--- config.mk ---
export PLATFORM = asap7
export DESIGN_NAME = block_refill_unit
export DESIGN_NICKNAME = d
export VERILOG_FILES = /design/src/rtl/block_refill_unit_pkg.sv /design/src/rtl/block_refill_unit_block_assembler.sv /design/src/rtl/block_refill_unit.sv
export SDC_FILE = /design/constraint.sdc
export NUM_CORES = 1
export LEC_CHECK = 0
export ABC_CLOCK_PERIOD_IN_PS = 270
export BUFFER_PORTS_ARGS = -buffer_cell BUFx2_ASAP7_75t_R
export CELL_PAD_IN_SITES_DETAIL_PLACEMENT = 0
export CELL_PAD_IN_SITES_GLOBAL_PLACEMENT = 1
export CORE_MARGIN = 1.5
export CORE_UTILIZATION = 36
export CORNER = TC
export CTS_CLUSTER_DIAMETER = 40
export CTS_CLUSTER_SIZE = 20
export DETAILED_ROUTE_END_ITERATION = 16
export GPL_TIMING_DRIVEN = 0
export PLACE_DENSITY_LB_ADDON = 0.1
export RECOVER_POWER = 50
export SLEW_MARGIN = 20
export SYNTH_ARGS = -nofsm -noshare
export SYNTH_HDL_FRONTEND = slang
export SYNTH_SLANG_ARGS = --single-unit
--- constraint.sdc ---
# times in ps, capacitances in fF
create_clock -name clk -period 270 [get_ports clk]
set_input_delay 27 -clock clk [delete_from_list [all_inputs] [get_ports clk]]
set_output_delay 27 -clock clk [all_outputs]
set_load 3 [all_outputs]
--- src/rtl/block_refill_unit_pkg.sv ---
// ============================================================================
// Module  : block_refill_unit_pkg
// Brief   : Shared cache types and helpers for the block refill engine.
// Revision: 1.0 - initial release
// ============================================================================
`default_nettype none

package block_refill_unit_pkg;

  typedef enum logic [1:0] {
    ST_IDLE  = 2'd0,
    ST_ISSUE = 2'd1,
    ST_DRAIN = 2'd2,
    ST_DONE  = 2'd3
  } fill_state_t;

  // Clears the word-offset bits so any address inside a block maps to its base.
  function automatic logic [31:0] block_align(input logic [31:0] addr,
                                              input int unsigned blck_bits);
    return addr & ~((32'd1 << blck_bits) - 32'd1);
  endfunction

  function automatic int unsigned word_lsb(input int unsigned idx,
                                           input int unsigned word_size);
    return idx * word_size;
  endfunction

endpackage

`default_nettype wire

--- src/rtl/block_refill_unit_block_assembler.sv ---
// ============================================================================
// Module  : block_assembler
// Brief   : Word-addressed register array that builds the packed block image.
// Revision: 1.0 - initial release
// ============================================================================
`default_nettype none

module block_assembler
  import block_refill_unit_pkg::*;
#(
  parameter int unsigned BLCK_ADDR    = 4,
  parameter int unsigned NUM_OF_WORDS = 16,
  parameter int unsigned WORD_SIZE    = 16
) (
  input  logic                              clk,
  input  logic                              rst,
  input  logic                              wr_en,
  input  logic [BLCK_ADDR-1:0]              wr_idx,
  input  logic [WORD_SIZE-1:0]              wr_data,
  output logic [WORD_SIZE*NUM_OF_WORDS-1:0] fill_data
);

  for (genvar gi = 0; gi < NUM_OF_WORDS; gi++) begin : g_word
    logic [WORD_SIZE-1:0] r_word;

    always_ff @(posedge clk) begin
      if (rst) begin
        r_word <= '0;
      end else if (wr_en && (wr_idx == BLCK_ADDR'(gi))) begin
        r_word <= wr_data;
      end
    end

    assign fill_data[word_lsb(gi, WORD_SIZE) +: WORD_SIZE] = r_word;
  end

endmodule

`default_nettype wire

--- src/rtl/block_refill_unit.sv ---
// ============================================================================
// Module  : block_refill_unit
// Brief   : Fetches one cache block word-by-word and presents it for bulk write.
// Revision: 1.0 - initial release
// ============================================================================
`default_nettype none

module block_refill_unit
  import block_refill_unit_pkg::*;
#(
  parameter int unsigned ADDR_WIDTH   = 16,
  parameter int unsigned BLCK_ADDR    = 4,
  parameter int unsigned NUM_OF_WORDS = 16,
  parameter int unsigned WORD_SIZE    = 16
) (
  input  logic                              clk,
  input  logic                              rst,
  input  logic                              miss_req,
  input  logic [ADDR_WIDTH-1:0]             miss_addr,
  output logic                              miss_ack,
  output logic                              block_ready,
  output logic [ADDR_WIDTH-1:0]             fill_base,
  output logic                              mem_req_valid,
  input  logic                              mem_req_ready,
  output logic [ADDR_WIDTH-1:0]             mem_req_addr,
  input  logic                              mem_rsp_valid,
  input  logic [WORD_SIZE-1:0]              mem_rsp_data,
  output logic [WORD_SIZE*NUM_OF_WORDS-1:0] fill_data,
  output logic                              new_block
);

  localparam logic [BLCK_ADDR:0] C_LAST = (BLCK_ADDR+1)'(NUM_OF_WORDS);
  localparam logic [BLCK_ADDR:0] C_ONE  = (BLCK_ADDR+1)'(1);

  fill_state_t           r_state;
  logic [BLCK_ADDR:0]    r_req_cnt;
  logic [BLCK_ADDR:0]    r_rsp_cnt;
  logic                  r_miss_ack;
  logic                  r_block_ready;
  logic [ADDR_WIDTH-1:0] r_fill_base;
  logic                  r_mem_req_valid;
  logic [ADDR_WIDTH-1:0] r_mem_req_addr;
  logic                  r_new_block;

  logic [ADDR_WIDTH-1:0] w_base;
  logic                  w_hs;
  logic                  w_rsp_take;
  logic                  w_rsp_last;
  logic [BLCK_ADDR:0]    w_req_cnt_nxt;
  logic [BLCK_ADDR:0]    w_rsp_cnt_nxt;

  assign w_base        = ADDR_WIDTH'(block_align(32'(miss_addr), BLCK_ADDR));
  assign w_hs          = r_mem_req_valid & mem_req_ready;
  assign w_req_cnt_nxt = r_req_cnt + C_ONE;
  assign w_rsp_cnt_nxt = r_rsp_cnt + C_ONE;
  // Responses are only meaningful while a fill is in flight and not yet full.
  assign w_rsp_take    = mem_rsp_valid && (r_rsp_cnt != C_LAST) &&
                         ((r_state == ST_ISSUE) || (r_state == ST_DRAIN));
  assign w_rsp_last    = w_rsp_take && (w_rsp_cnt_nxt == C_LAST);

  always_ff @(posedge clk) begin
    if (rst) begin
      r_state         <= ST_IDLE;
      r_req_cnt       <= '0;
      r_rsp_cnt       <= '0;
      r_miss_ack      <= 1'b0;
      r_block_ready   <= 1'b1;
      r_fill_base     <= '0;
      r_mem_req_valid <= 1'b0;
      r_mem_req_addr  <= '0;
      r_new_block     <= 1'b0;
    end else begin
      r_miss_ack  <= 1'b0;
      r_new_block <= 1'b0;
      if (w_rsp_take) begin
        r_rsp_cnt <= w_rsp_cnt_nxt;
      end

      case (r_state)
        ST_IDLE: begin
          if (miss_req) begin
            r_fill_base     <= w_base;
            r_mem_req_addr  <= w_base;
            r_req_cnt       <= '0;
            r_rsp_cnt       <= '0;
            r_miss_ack      <= 1'b1;
            r_mem_req_valid <= 1'b1;
            r_block_ready   <= 1'b0;
            r_state         <= ST_ISSUE;
          end
        end
        ST_ISSUE: begin
          if (w_hs) begin
            r_req_cnt      <= w_req_cnt_nxt;
            r_mem_req_addr <= r_fill_base + ADDR_WIDTH'(w_req_cnt_nxt);
            if (w_req_cnt_nxt == C_LAST) begin
              r_mem_req_valid <= 1'b0;
              if (w_rsp_last) begin
                r_new_block <= 1'b1;
                r_state     <= ST_DONE;
              end else begin
                r_state <= ST_DRAIN;
              end
            end
          end
        end
        ST_DRAIN: begin
          if (w_rsp_last) begin
            r_new_block <= 1'b1;
            r_state     <= ST_DONE;
          end
        end
        ST_DONE: begin
          r_block_ready <= 1'b1;
          r_state       <= ST_IDLE;
        end
        default: begin
          r_state <= ST_IDLE;
        end
      endcase
    end
  end

  block_assembler #(
    .BLCK_ADDR   (BLCK_ADDR),
    .NUM_OF_WORDS(NUM_OF_WORDS),
    .WORD_SIZE   (WORD_SIZE)
  ) u_block_assembler (
    .clk      (clk),
    .rst      (rst),
    .wr_en    (w_rsp_take),
    .wr_idx   (r_rsp_cnt[BLCK_ADDR-1:0]),
    .wr_data  (mem_rsp_data),
    .fill_data(fill_data)
  );

  assign miss_ack      = r_miss_ack;
  assign block_ready   = r_block_ready;
  assign fill_base     = r_fill_base;
  assign mem_req_valid = r_mem_req_valid;
  assign mem_req_addr  = r_mem_req_addr;
  assign new_block     = r_new_block;

endmodule

`default_nettype wire

==> results of run 1 <==
## power groups by stage
stage | Clock (W) | Sequential (W) | Combinational [W]
5_1_grt | 0.000935 | 0.00133 | 0.000213
3_5_place_dp | 0 | 0.00137 | 0.000171
6_report | 0.000891 | 0.00133 | 0.000203
4_1_cts | 0.000898 | 0.00133 | 0.000202
3_3_place_gp | 0 | 0.00137 | 0.000171
2_1_floorplan | 0 | 0.00137 | 0.000113
## cell families (layout without fill, tap and decap cells)
family | Yosys count | in the layout
compound gates | 330 | 330
flops | 296 | 296
xor+xnor | 11 | 11
simple gates | 348 | 348
other cells | 1 | 4
buf+inv | 420 | 895
## flip-flops by register name, summed over array words and instances, names as in the netlist
signal,flops
u_block_assembler.g_word.r_word,256
block_ready,1
mem_req_addr,12
r_rsp_cnt,5
r_state,2
fill_base,12
new_block,1
miss_ack,1
mem_req_valid,1
r_req_cnt,5
## timing repair
item,in CTS,in global routing
resized for setup,143,41
setup buffers,36,12
pin swaps,148,47
hold endpoints to repair,111,3
hold buffers,59,2
cloned,29,2
endpoints found under the setup margin,262,274
## path summary, 6_finish.rpt
check / start / end
setup / recovery: r_state[0]$_SDFFE_PP0P_ / u_block_assembler.g_word[3].r_word[7]$_SDFFE_PP0P_
hold / removal: miss_req / block_ready$_SDFFE_PP1P_
setup reg to reg: r_state[0]$_SDFFE_PP0P_ / u_block_assembler.g_word[3].r_word[7]$_SDFFE_PP0P_
hold reg to reg: mem_req_addr[12]$_SDFFE_PP0P_ / mem_req_addr[12]$_SDFFE_PP0P_
## layout by cell type, fill, tap and decap left out, drive strengths merged
cell type / netlist / layout
AND2: 24 / 24
AND3: 7 / 7
AND4: 4 / 4
AND5: 2 / 2
AO21: 71 / 71
AO22: 7 / 7
AO32: 5 / 5
AOI21: 3 / 3
BUF: 119 / 593
DFFHQN: 296 / 296
INV: 301 / 302
NAND2: 202 / 202
NOR2: 13 / 13
NOR3: 48 / 48
OA21: 15 / 15
OA211: 212 / 212
OAI21: 16 / 16
OAI22: 1 / 1
OR2: 20 / 20
OR3: 8 / 8
OR4: 15 / 15
OR5: 5 / 5
TIELO: 1 / 4
XNOR2: 10 / 10
XOR2: 1 / 1
## stage by stage
stage	hold WS, ps	util (%)	cell area, um^2
global route	2.27	47.6	237
floorplan	46.4	-	183
global placement	65.6	42.5	211
CTS	0.661	46.9	233
finish	5.24	47.6	237
detailed placement	65.4	42.5	211
## per-layer routing
layer / wire length [um] / vias up / track usage, %
M6: 0 / 0 / 0
M1: - / 5409 / -
M5: 201 / 0 / 2.22
M3: 2670 / 832 / 20.1
M2: 2430 / 7814 / 24.8
M7: 0 / - / 0
M4: 461 / 215 / 2.93
## layout make-up
class	instances	share of cell area (%)
sequential	296	36.5
multi-input combinational	689	32.7
timing repair buffer	458	15.6
inverter	301	5.61
buffer	116	5.15
clock buffer	19	2.39
tap	164	2.02
tie	4	0.0739
clock inverter	1	0.0308
## critical path, stage by stage, from the launching register on
cell and delay [ps]:
DFFHQNx1 61, XOR2x1 37, NAND2x2 18, BUFx6f 23, OR4x2 61, BUFx6f 32, NAND2x1 11, OA211x2 27
==> metrics, run 1 <==
Die Area between 600 and 700 um^2; Syn. warnings 1; Max VDD drop roughly 4.8 mV; first-pass iteration count of the detailed router 4; layout cell share with drive strength beyond 1 50.1%; dpl ws -44.5 ps; # port buffers between 300 and 400; # DRC 0; total CTS buffers 18; vias in the first global route about 13000; Seq/Total Area, Yosys 47.4%; Hold Vio Cnt, Final 0; die width between 20 and 30 um; Seq cells post-synth 296; HPWL after DPL just over 4000 um; total global routing overflow 0; Int Pwr 0.00185 W; failing checks negative setup slack; DP Cell Count 1892; RSZ-0062 raised after global routing yes; synthesized area 182 um^2; CTS max path bufs 3; n_diodes 0; final worst slack -26.8 ps; simple-gate portion of the synthesized area approximately a fifth; Post-synth top cells 301 x INVx1, 296 x DFFHQNx1, 212 x OA211x2, 201 x NAND2x1, 93 x BUFx2; Max Clk Rate ~3400 MHz; Cells after Synth roughly 1400; Die Y ~25 um; WHS Path Cells 5; Top FF cell, synth DFFHQNx1; final net count between 1500 and 2000; Via Count 14270; Compound-Gate Fraction of Synth Area between 10% and 20%; Area Growth Syn to Fin 30.1%; gp weighted congestion around 0.56; first-pass GRT wire length roughly 8000 um; crit start category flop; drt initial violations around 330; Clock Tree Root BUFx8; adder-cell share of the synthesized area 0%; Multi-input gate area around 77 um^2; Avg Inst Size Synth 0.129 um^2; initial core utilization 36.6%; crit path kind reg -> reg; CP Max Fanout 7; H-tree depth 1; Routed WL per cell 2.81 um; clock power share a little under two fifths; FF/Latch Area 86.3 um^2; static leakage between 200 and 300 nW; Async S/R FF share, synth 0%; Sink Count ~300; Min-Delay Path Class in -> reg; r2r worst-path depth 7; Ports ~330; Tcrit/Tclk final 110%; pwr dens ~10000 nW/um^2; status finished with violations; Slew @ Worst Pin approximately 130 ps; core area between 400 and 500 um^2; final setup fails ~230; Final Non-Filler Cells roughly 2000; switching share of power 23.8%; logic gate share of total power between 8 and 9%; Area contributors post-synth DFFHQNx1 47%, OA211x2 14%, NAND2x1 9.7%, INVx1 7.2%, NOR3x1 4.2%; TritonCTS clock tree done; GR Util All Layers between 10% and 20%; Pins Over Slew Limit 0; post-synth top area cell DFFHQNx1; Final ANT Viol Nets 0; reg2reg setup slack -27 ps; fin crit period just under 300 ps; slew margin rel. around three fifths; largest net degree at the start of global routing 21; CTS clk-pin slew, worst paths between 15 and 20 ps; Worst Path Arrival 368 ps; Worst EP required approximately 340 ps; CP Capture Type flop; setup TNS -3226 ps; FILL cells ~2800; total power ~0.0024 W; most common cell in the netlist INVx1; Synth top area share ~47%; xor and xnor area share after synthesis less than 1%; sequential share of power between 50% and 60%; routed wire length a little under 6000 um; largest family of logic cells by synthesized area compound AO/OA/AOI/OAI gates; Vias/cell between 6 and 7; net switching power just under 0.0006 W; Synth cell types 34; skew final 8.30 ps; max-cap viol count 0; Worst-Skew Late Latency 88 ps; # rows between 80 and 90
No activity file was read; power rests on OpenSTA's default activity.
==> run 2: changes to the inputs <==
- ABC_AREA: not set -> 1
==> run 2 against run 1 <==
The run still ends with negative setup slack unresolved. Global-route usage rose by 0.48 points. Clock-buffer cell count stayed put. Synthesized area up 19%. Largest cell class is now multi-input gates. Worst setup slack better by 7.6 ps. Maximum frequency up 2.6%. Clock power grew 2%. Clock skew grew 1.2 ps. First-iteration DRC count shrank 19%. Via count rose by 19%. Register-to-register slack improved by 8 ps. Sequential cell count unchanged. Sequential power up 4%. Critical endpoint is now u_block_assembler.g_word[12].r_word[9]$_SDFFE_PP0P_.
==> metrics, run 2 <==
status finished with violations; failing checks negative setup slack; final worst slack -19.2 ps; total CTS buffers 18; CP cell instances AND2x4, AND3x4, NAND2x2, AND4x1, BUFx6f, BUFx12f, BUFx12f, NAND3x1, AOI21x1; Min-Delay Path Class in -> reg; Worst Path Arrival around 360 ps; M3 usage 22.4%; fin crit period between 200 and 300 ps; gp weighted congestion roughly 0.56; GR peak layer M2; Top FF cell, synth DFFHQNx1; CTS max path bufs 3; n_diodes 0; Async S/R FF share, synth 0%; Placement Cell Area ~250 um^2; Ports 329; drt initial violations ~260; FILL cells 3166; Die Area roughly 760 um^2; Vias/cell 7.28; Worst-Skew Late Latency ~90 ps; Seq/Total Area, Yosys slightly below 40%; adder-cell share of the synthesized area 0%; # rows 90; Clock Tree Root BUFx8; CP peak stage delay around 61 ps; most common cell in the netlist INVx1; M2 GRT Util about a quarter; dpl ws -51.0 ps; sequential share of power between 40% and 50%; synthesized area around 220 um^2; max-cap viol count 0; H-tree depth 1; Pins Over Slew Limit 0; layout cell share with drive strength beyond 1 34.6%; Slowest cell on crit path DFFHQNx1; Avg Inst Size Synth 0.128 um^2; # DRC 0; Compound-Gate Fraction of Synth Area 24.7%; first-pass GRT wire length 10000 um; Worst EP required ~340 ps; Max Clk Rate roughly 3500 MHz; most frequent cells in the layout 484 x BUFx2, 303 x INVx1, 295 x DFFHQNx1; Area contributors post-synth DFFHQNx1 40%, NAND3x1 13%, AOI21x1 12%, AO21x1 10%, INVx1 6.3%; simple-gate portion of the synthesized area 22.1%; most common cell after layout, fill and taps aside BUFx2; max reg flops between 200 and 300; die width 27.5 um; crit path kind reg -> reg; first-pass iteration count of the detailed router 4; GR Util All Layers around 11%; Largest Register u_block_assembler.g_word.r_word; vias in the first global route about 16000; Sink Count 296; switching share of power 30.1%; clock power share about a third; Synth top area share between 30% and 40%; skew final about 9.5 ps; # port buffers about 300; total global routing overflow 0; Slew @ Worst Pin ~140 ps; net switching power around 0.00087 W; Tcrit/Tclk final 107%; crit start category flop; final net count about 2200; Int Pwr slightly above 0.002 W; Finished Cell Area approximately 280 um^2; Via Count around 17000; CP Max Fanout 7; logic gate share of total power a little over a fifth; largest net degree at the start of global routing 21; Post-synth top cells 310 x INVx1, 296 x DFFHQNx1, 250 x AO21x1, 216 x AOI21x1, 178 x NAND3x1; Final ANT Viol Nets 0; Seq cells post-synth between 200 and 300; largest family of logic cells by synthesized area compound AO/OA/AOI/OAI gates; critical path's most frequent cell BUFx12f; Die Y approximately 28 um; CTS clk-pin slew, worst paths roughly 18 ps; core area about 600 um^2; Syn. warnings 1; Max VDD drop approximately 3.8 mV; static leakage between 200 and 300 nW; Area Growth Syn to Fin 27.2%; CP Capture Type flop; xor and xnor area share after synthesis 0.0739%; Cells after Synth about 1700; final setup fails between 200 and 250; post-synth top area cell DFFHQNx1; Hold Vio Cnt, Final 0; initial core utilization roughly 36%; routed wire length 7080 um; Routed WL per cell 3.03 um; slew margin rel. around 57%; Synth cell types 32; pwr dens 10500 nW/um^2; RSZ-0062 raised after global routing yes; GRT M4 Usage 2.90%; TritonCTS clock tree done; HPWL after DPL 5060 um
-- run 2: cell types whose count changed in the layout (fill, tap and decap cells not counted), moves of 30 or more --
cell,change
NAND3x1,+126
NAND2x1,-158
AND3x1,+68
OR4x1,+41
NAND3x2,+52
OA211x2,-211
AO21x1,+179
AOI21x1,+213
BUFx2,+30
-- run 2: repair_timing --
action                                  CTS  global route
cloned                                    7             9
pin swaps                                39            49
setup buffers                            18            29
hold endpoints to repair                 67             1
hold buffers                             70             1
gates resized for setup                 116            87
endpoints found under the setup margin  274           266
-- run 2: final timing paths --
path	start	end	slack, ps	cells past startpoint
setup / recovery	r_rsp_cnt[1]$_SDFF_PP0_	u_block_assembler.g_word[12].r_word[9]$_SDFFE_PP0P_	-19	9
hold / removal	mem_rsp_data[3]	u_block_assembler.g_word[6].r_word[3]$_SDFFE_PP0P_	4	4
setup reg to reg	r_rsp_cnt[1]$_SDFF_PP0_	u_block_assembler.g_word[12].r_word[9]$_SDFFE_PP0P_	-19	9
hold reg to reg	r_rsp_cnt[4]$_SDFF_PP0_	new_block$_SDFF_PP0_	64	1
-- run 2: logic make-up after synthesis --
group                  after synthesis
AND/OR/NAND/NOR                    385
XOR/XNOR                             1
AO/OA/AOI/OAI                      520
buffers and inverters              496
flip-flops                         296
other                                1
-- run 2: layout make-up --
type | count | area [um^2] | share of cell area [%]
Inverter | 312 | 13.8 | 5.00
Sequential cell | 296 | 86.3 | 31.3
Tap cell | 180 | 5.25 | 1.90
Timing Repair Buffer | 437 | 35.4 | 12.8
Buffer | 181 | 20.2 | 7.33
Clock buffer | 19 | 5.66 | 2.05
Clock inverter | 1 | 0.0729 | 0.0264
Tie cell | 4 | 0.175 | 0.0634
Multi-Input combinational cell | 906 | 109 | 39.5
-- run 2: per-layer routing --
layer  routed length (um)  up-vias
M7                      0        -
M3                   3460      867
M6                      0        0
M2                   2870     9541
M5                    218        0
M4                    526      216
M1                      -     6386
-- run 2: through the flow --
| stage | utilization [%] | hold slack, ps | power (W) | cells | setup TNS, ps |
|---|---|---|---|---|---|
| finish | 46.3 | 3.54 | 0.00289 | 2336 | -2565 |
| global route | 46.3 | 0.536 | 0.00295 | 2336 | -3969 |
| CTS | 45.1 | 0.214 | 0.00285 | 2299 | -2205 |
| detailed placement | 41.9 | 54.0 | 0.00191 | 2185 | -11132 |
| global placement | 41.9 | 54.1 | 0.00191 | 2185 | -10578 |
| floorplan | - | 33.9 | 0.00179 | 1702 | -3356 |
-- run 2: power groups by stage --
stage	Sequential (W)	Combinational, W	Clock (W)
after floorplan	0.00142	0.000375	0
after global placement	0.00142	0.000489	0
after detailed placement	0.00142	0.000490	0
after CTS	0.00138	0.000555	0.000915
after global routing	0.00138	0.000625	0.000952
final	0.00138	0.000601	0.000906
-- run 2: critical path, delay by kind of cell, from the launching register on --
kind / cells / cell delay, ps
buffers and inverters: 3 / 68
AND/OR/NAND/NOR: 5 / 117
AO/OA/AOI/OAI: 1 / 14
flip-flops: 1 / 61
==> run 3: changes to the inputs <==
- SYNTH_HIERARCHICAL: not set -> 1
- SYNTH_MINIMUM_KEEP_SIZE: not set -> 0
==> run 3 against run 2 <==
Wire length rose by 2.3%. Sequential share of layout area is 2.4 points lower. The flow still finishes with violations (negative setup slack). Register-to-register slack lost 34 ps. Critical path depth rose by 3. Clock skew fell by 0.15 ps.
==> metrics, run 3 <==
status finished with violations; failing checks negative setup slack; Seq/Total Area, Yosys between 30% and 40%; Worst Path Arrival between 300 and 400 ps; gp weighted congestion roughly 0.55; Worst-Skew Late Latency between 80 and 90 ps; routed wire length around 7200 um; slew margin rel. ~72%; Routed WL per cell about 3 um; # rows 95; first-pass iteration count of the detailed router 3; # DRC 0; die width about 29 um; routed length on M2 3050 um; Tcrit/Tclk final 120%; Post-synth top cells 303 x INVx1, 296 x DFFHQNx1, 268 x AOI21x1, 267 x OAI21x1, 259 x NAND3x1; Ports 329; Vias/cell 6.98; most common cell after layout, fill and taps aside BUFx2; Seq cells post-synth 296; final setup fails about 280; CP Capture Type flop; initial core utilization between 30% and 40%; pwr dens 9490 nW/um^2; static leakage between 300 and 400 nW; crit start category flop; post-synth top area cell DFFHQNx1; CP Max Fanout 6; Top FF cell, synth DFFHQNx1; Cells after Synth about 1700; Clock Tree Root BUFx8; CP cell instances BUFx6f, NAND2x2, INVx4, OAI21x1, NOR2x2, NAND2x2, NOR2x2, INVx6, BUFx12f, BUFx12f, OAI21x1, AOI21x1; Slew @ Worst Pin between 80 and 90 ps; setup TNS -11757 ps; Synth cell types between 40 and 50; core area ~660 um^2; Max VDD drop between 4 and 5 mV; Area Growth Syn to Fin 24.2%; Syn. warnings 33; most frequent cells in the layout 436 x BUFx2, 301 x INVx1, 295 x DFFHQNx1; vias in the first global route roughly 16000; synthesized area 240 um^2; Worst EP required around 340 ps; CTS max path bufs 3; FF/Latch Area 86.3 um^2; first-pass GRT wire length approximately 10000 um; skew final 9.37 ps; Die Y 28.8 um; CP peak stage delay 67 ps; Max Clk Rate 3100 MHz; Area contributors post-synth DFFHQNx1 36%, NAND3x1 17%, AOI21x1 13%, OAI21x1 13%, INVx1 5.5%; final worst slack -53.1 ps; Multi-input gate area ~120 um^2; total power between 0.002 and 0.003 W; H-tree depth 1; Largest Register u_block_assembler/g_word.r_word; Final ANT Viol Nets 0; GR Util All Layers 10.1%; TritonCTS clock tree done; crit path kind reg -> reg; RSZ-0062 raised after global routing yes; # port buffers between 300 and 400; DR WL M4 481 um; layout cell share with drive strength beyond 1 33.5%; total CTS buffers 18; Slowest cell on crit path DFFHQNx2; max-cap viol count 0; HPWL after DPL 5100 um; Async S/R FF share, synth 0%; Pins Over Slew Limit 0; n_diodes 0; Hold Vio Cnt, Final 0; fin crit period approximately 320 ps; Min-Delay Path Class in -> reg; FILL cells between 3000 and 4000; Hold Slack 6.22 ps; final net count roughly 2200; CTS clk-pin slew, worst paths approximately 17 ps; Via Count roughly 17000; Die Area 832 um^2; M3 WL 3480 um; total global routing overflow 0; Sink Count around 300; largest net degree at the start of global routing 21; most common cell in the netlist INVx1; Synth top area share between 30% and 40%; max reg flops between 200 and 300; Avg Inst Size Synth approximately 0.14 um^2; drt initial violations about 210
run 3: path summary, 6_finish.rpt:
| kind | depth (start not counted) | start | endpoint | slack (ps) |
|---|---|---|---|---|
| worst max-delay path | 12 | r_state[1]$_SDFFE_PP0P_ | u_block_assembler/g_word[2].r_word[6]$_SDFFE_PP0P_ | -53 |
| worst min-delay path | 4 | mem_rsp_data[15] | u_block_assembler/g_word[10].r_word[15]$_SDFFE_PP0P_ | 6 |
| worst max register to register | 12 | r_state[1]$_SDFFE_PP0P_ | u_block_assembler/g_word[2].r_word[6]$_SDFFE_PP0P_ | -53 |
| worst min register to register | 3 | u_block_assembler/g_word[2].r_word[5]$_SDFFE_PP0P_ | u_block_assembler/g_word[2].r_word[5]$_SDFFE_PP0P_ | 63 |
run 3: layer usage:
layer	up-vias	global-route usage [%]	part of all wire, %
M7	-	0	0
M6	0	0	0
M5	0	1.85	3.2
M4	210	2.75	6.6
M3	708	20.7	48
M2	9515	23.7	42
M1	6463	-	-
run 3: cell families after synthesis:
family / Yosys count / synth area share (%)
simple gates: 333 / 20.5
xor+xnor: 3 / 0.200
buf+inv: 497 / 14.7
compound gates: 595 / 28.7
other cells: 1 / 0.0182
flops: 296 / 35.9
run 3: layout make-up:
type	instances	share of cell area (%)
Inverter	316	4.95
Multi-Input combinational cell	931	40.7
Tie cell	4	0.0586
Timing Repair Buffer	440	13.2
Buffer	177	7.96
Sequential cell	296	28.9
Clock buffer	19	1.89
Clock inverter	1	0.0244
Tap cell	238	2.32
run 3: timing repair:
item | 4_1_cts | 5_1_grt
gates resized for setup | 84 | 44
endpoints found under the setup margin | 286 | 288
endpoints found under the hold margin | 125 | 0
pin swaps | 19 | 44
setup buffers | 43 | 12
gates cloned | 19 | 7
hold buffers | 56 | 0
run 3: stage by stage:
| stage | instance area, um^2 | utilization, % | cells | worst slack (ps) |
|---|---|---|---|---|
| floorplan | 246 | - | 1728 | -68.2 |
| global placement | 275 | 41.5 | 2270 | -110 |
| detailed placement | 275 | 41.5 | 2270 | -113 |
| CTS | 295 | 44.6 | 2404 | -49.9 |
| global route | 299 | 45.1 | 2422 | -64.5 |
| finish | 299 | 45.1 | 2422 | -53.1 |
run 3: report_power, final:
part | switching (W) | internal (W)
Clock | 0.000466 | 0.000446
Combinational | 0.000331 | 0.000231
Sequential | 0.0000134 | 0.00135
run 3: worst max-delay path: cells and delay by family, from the launching register on:
kind            cells  cell delay [ps]
flops               1               67
buf+inv             5               95
simple gates        4               86
compound gates      3               44
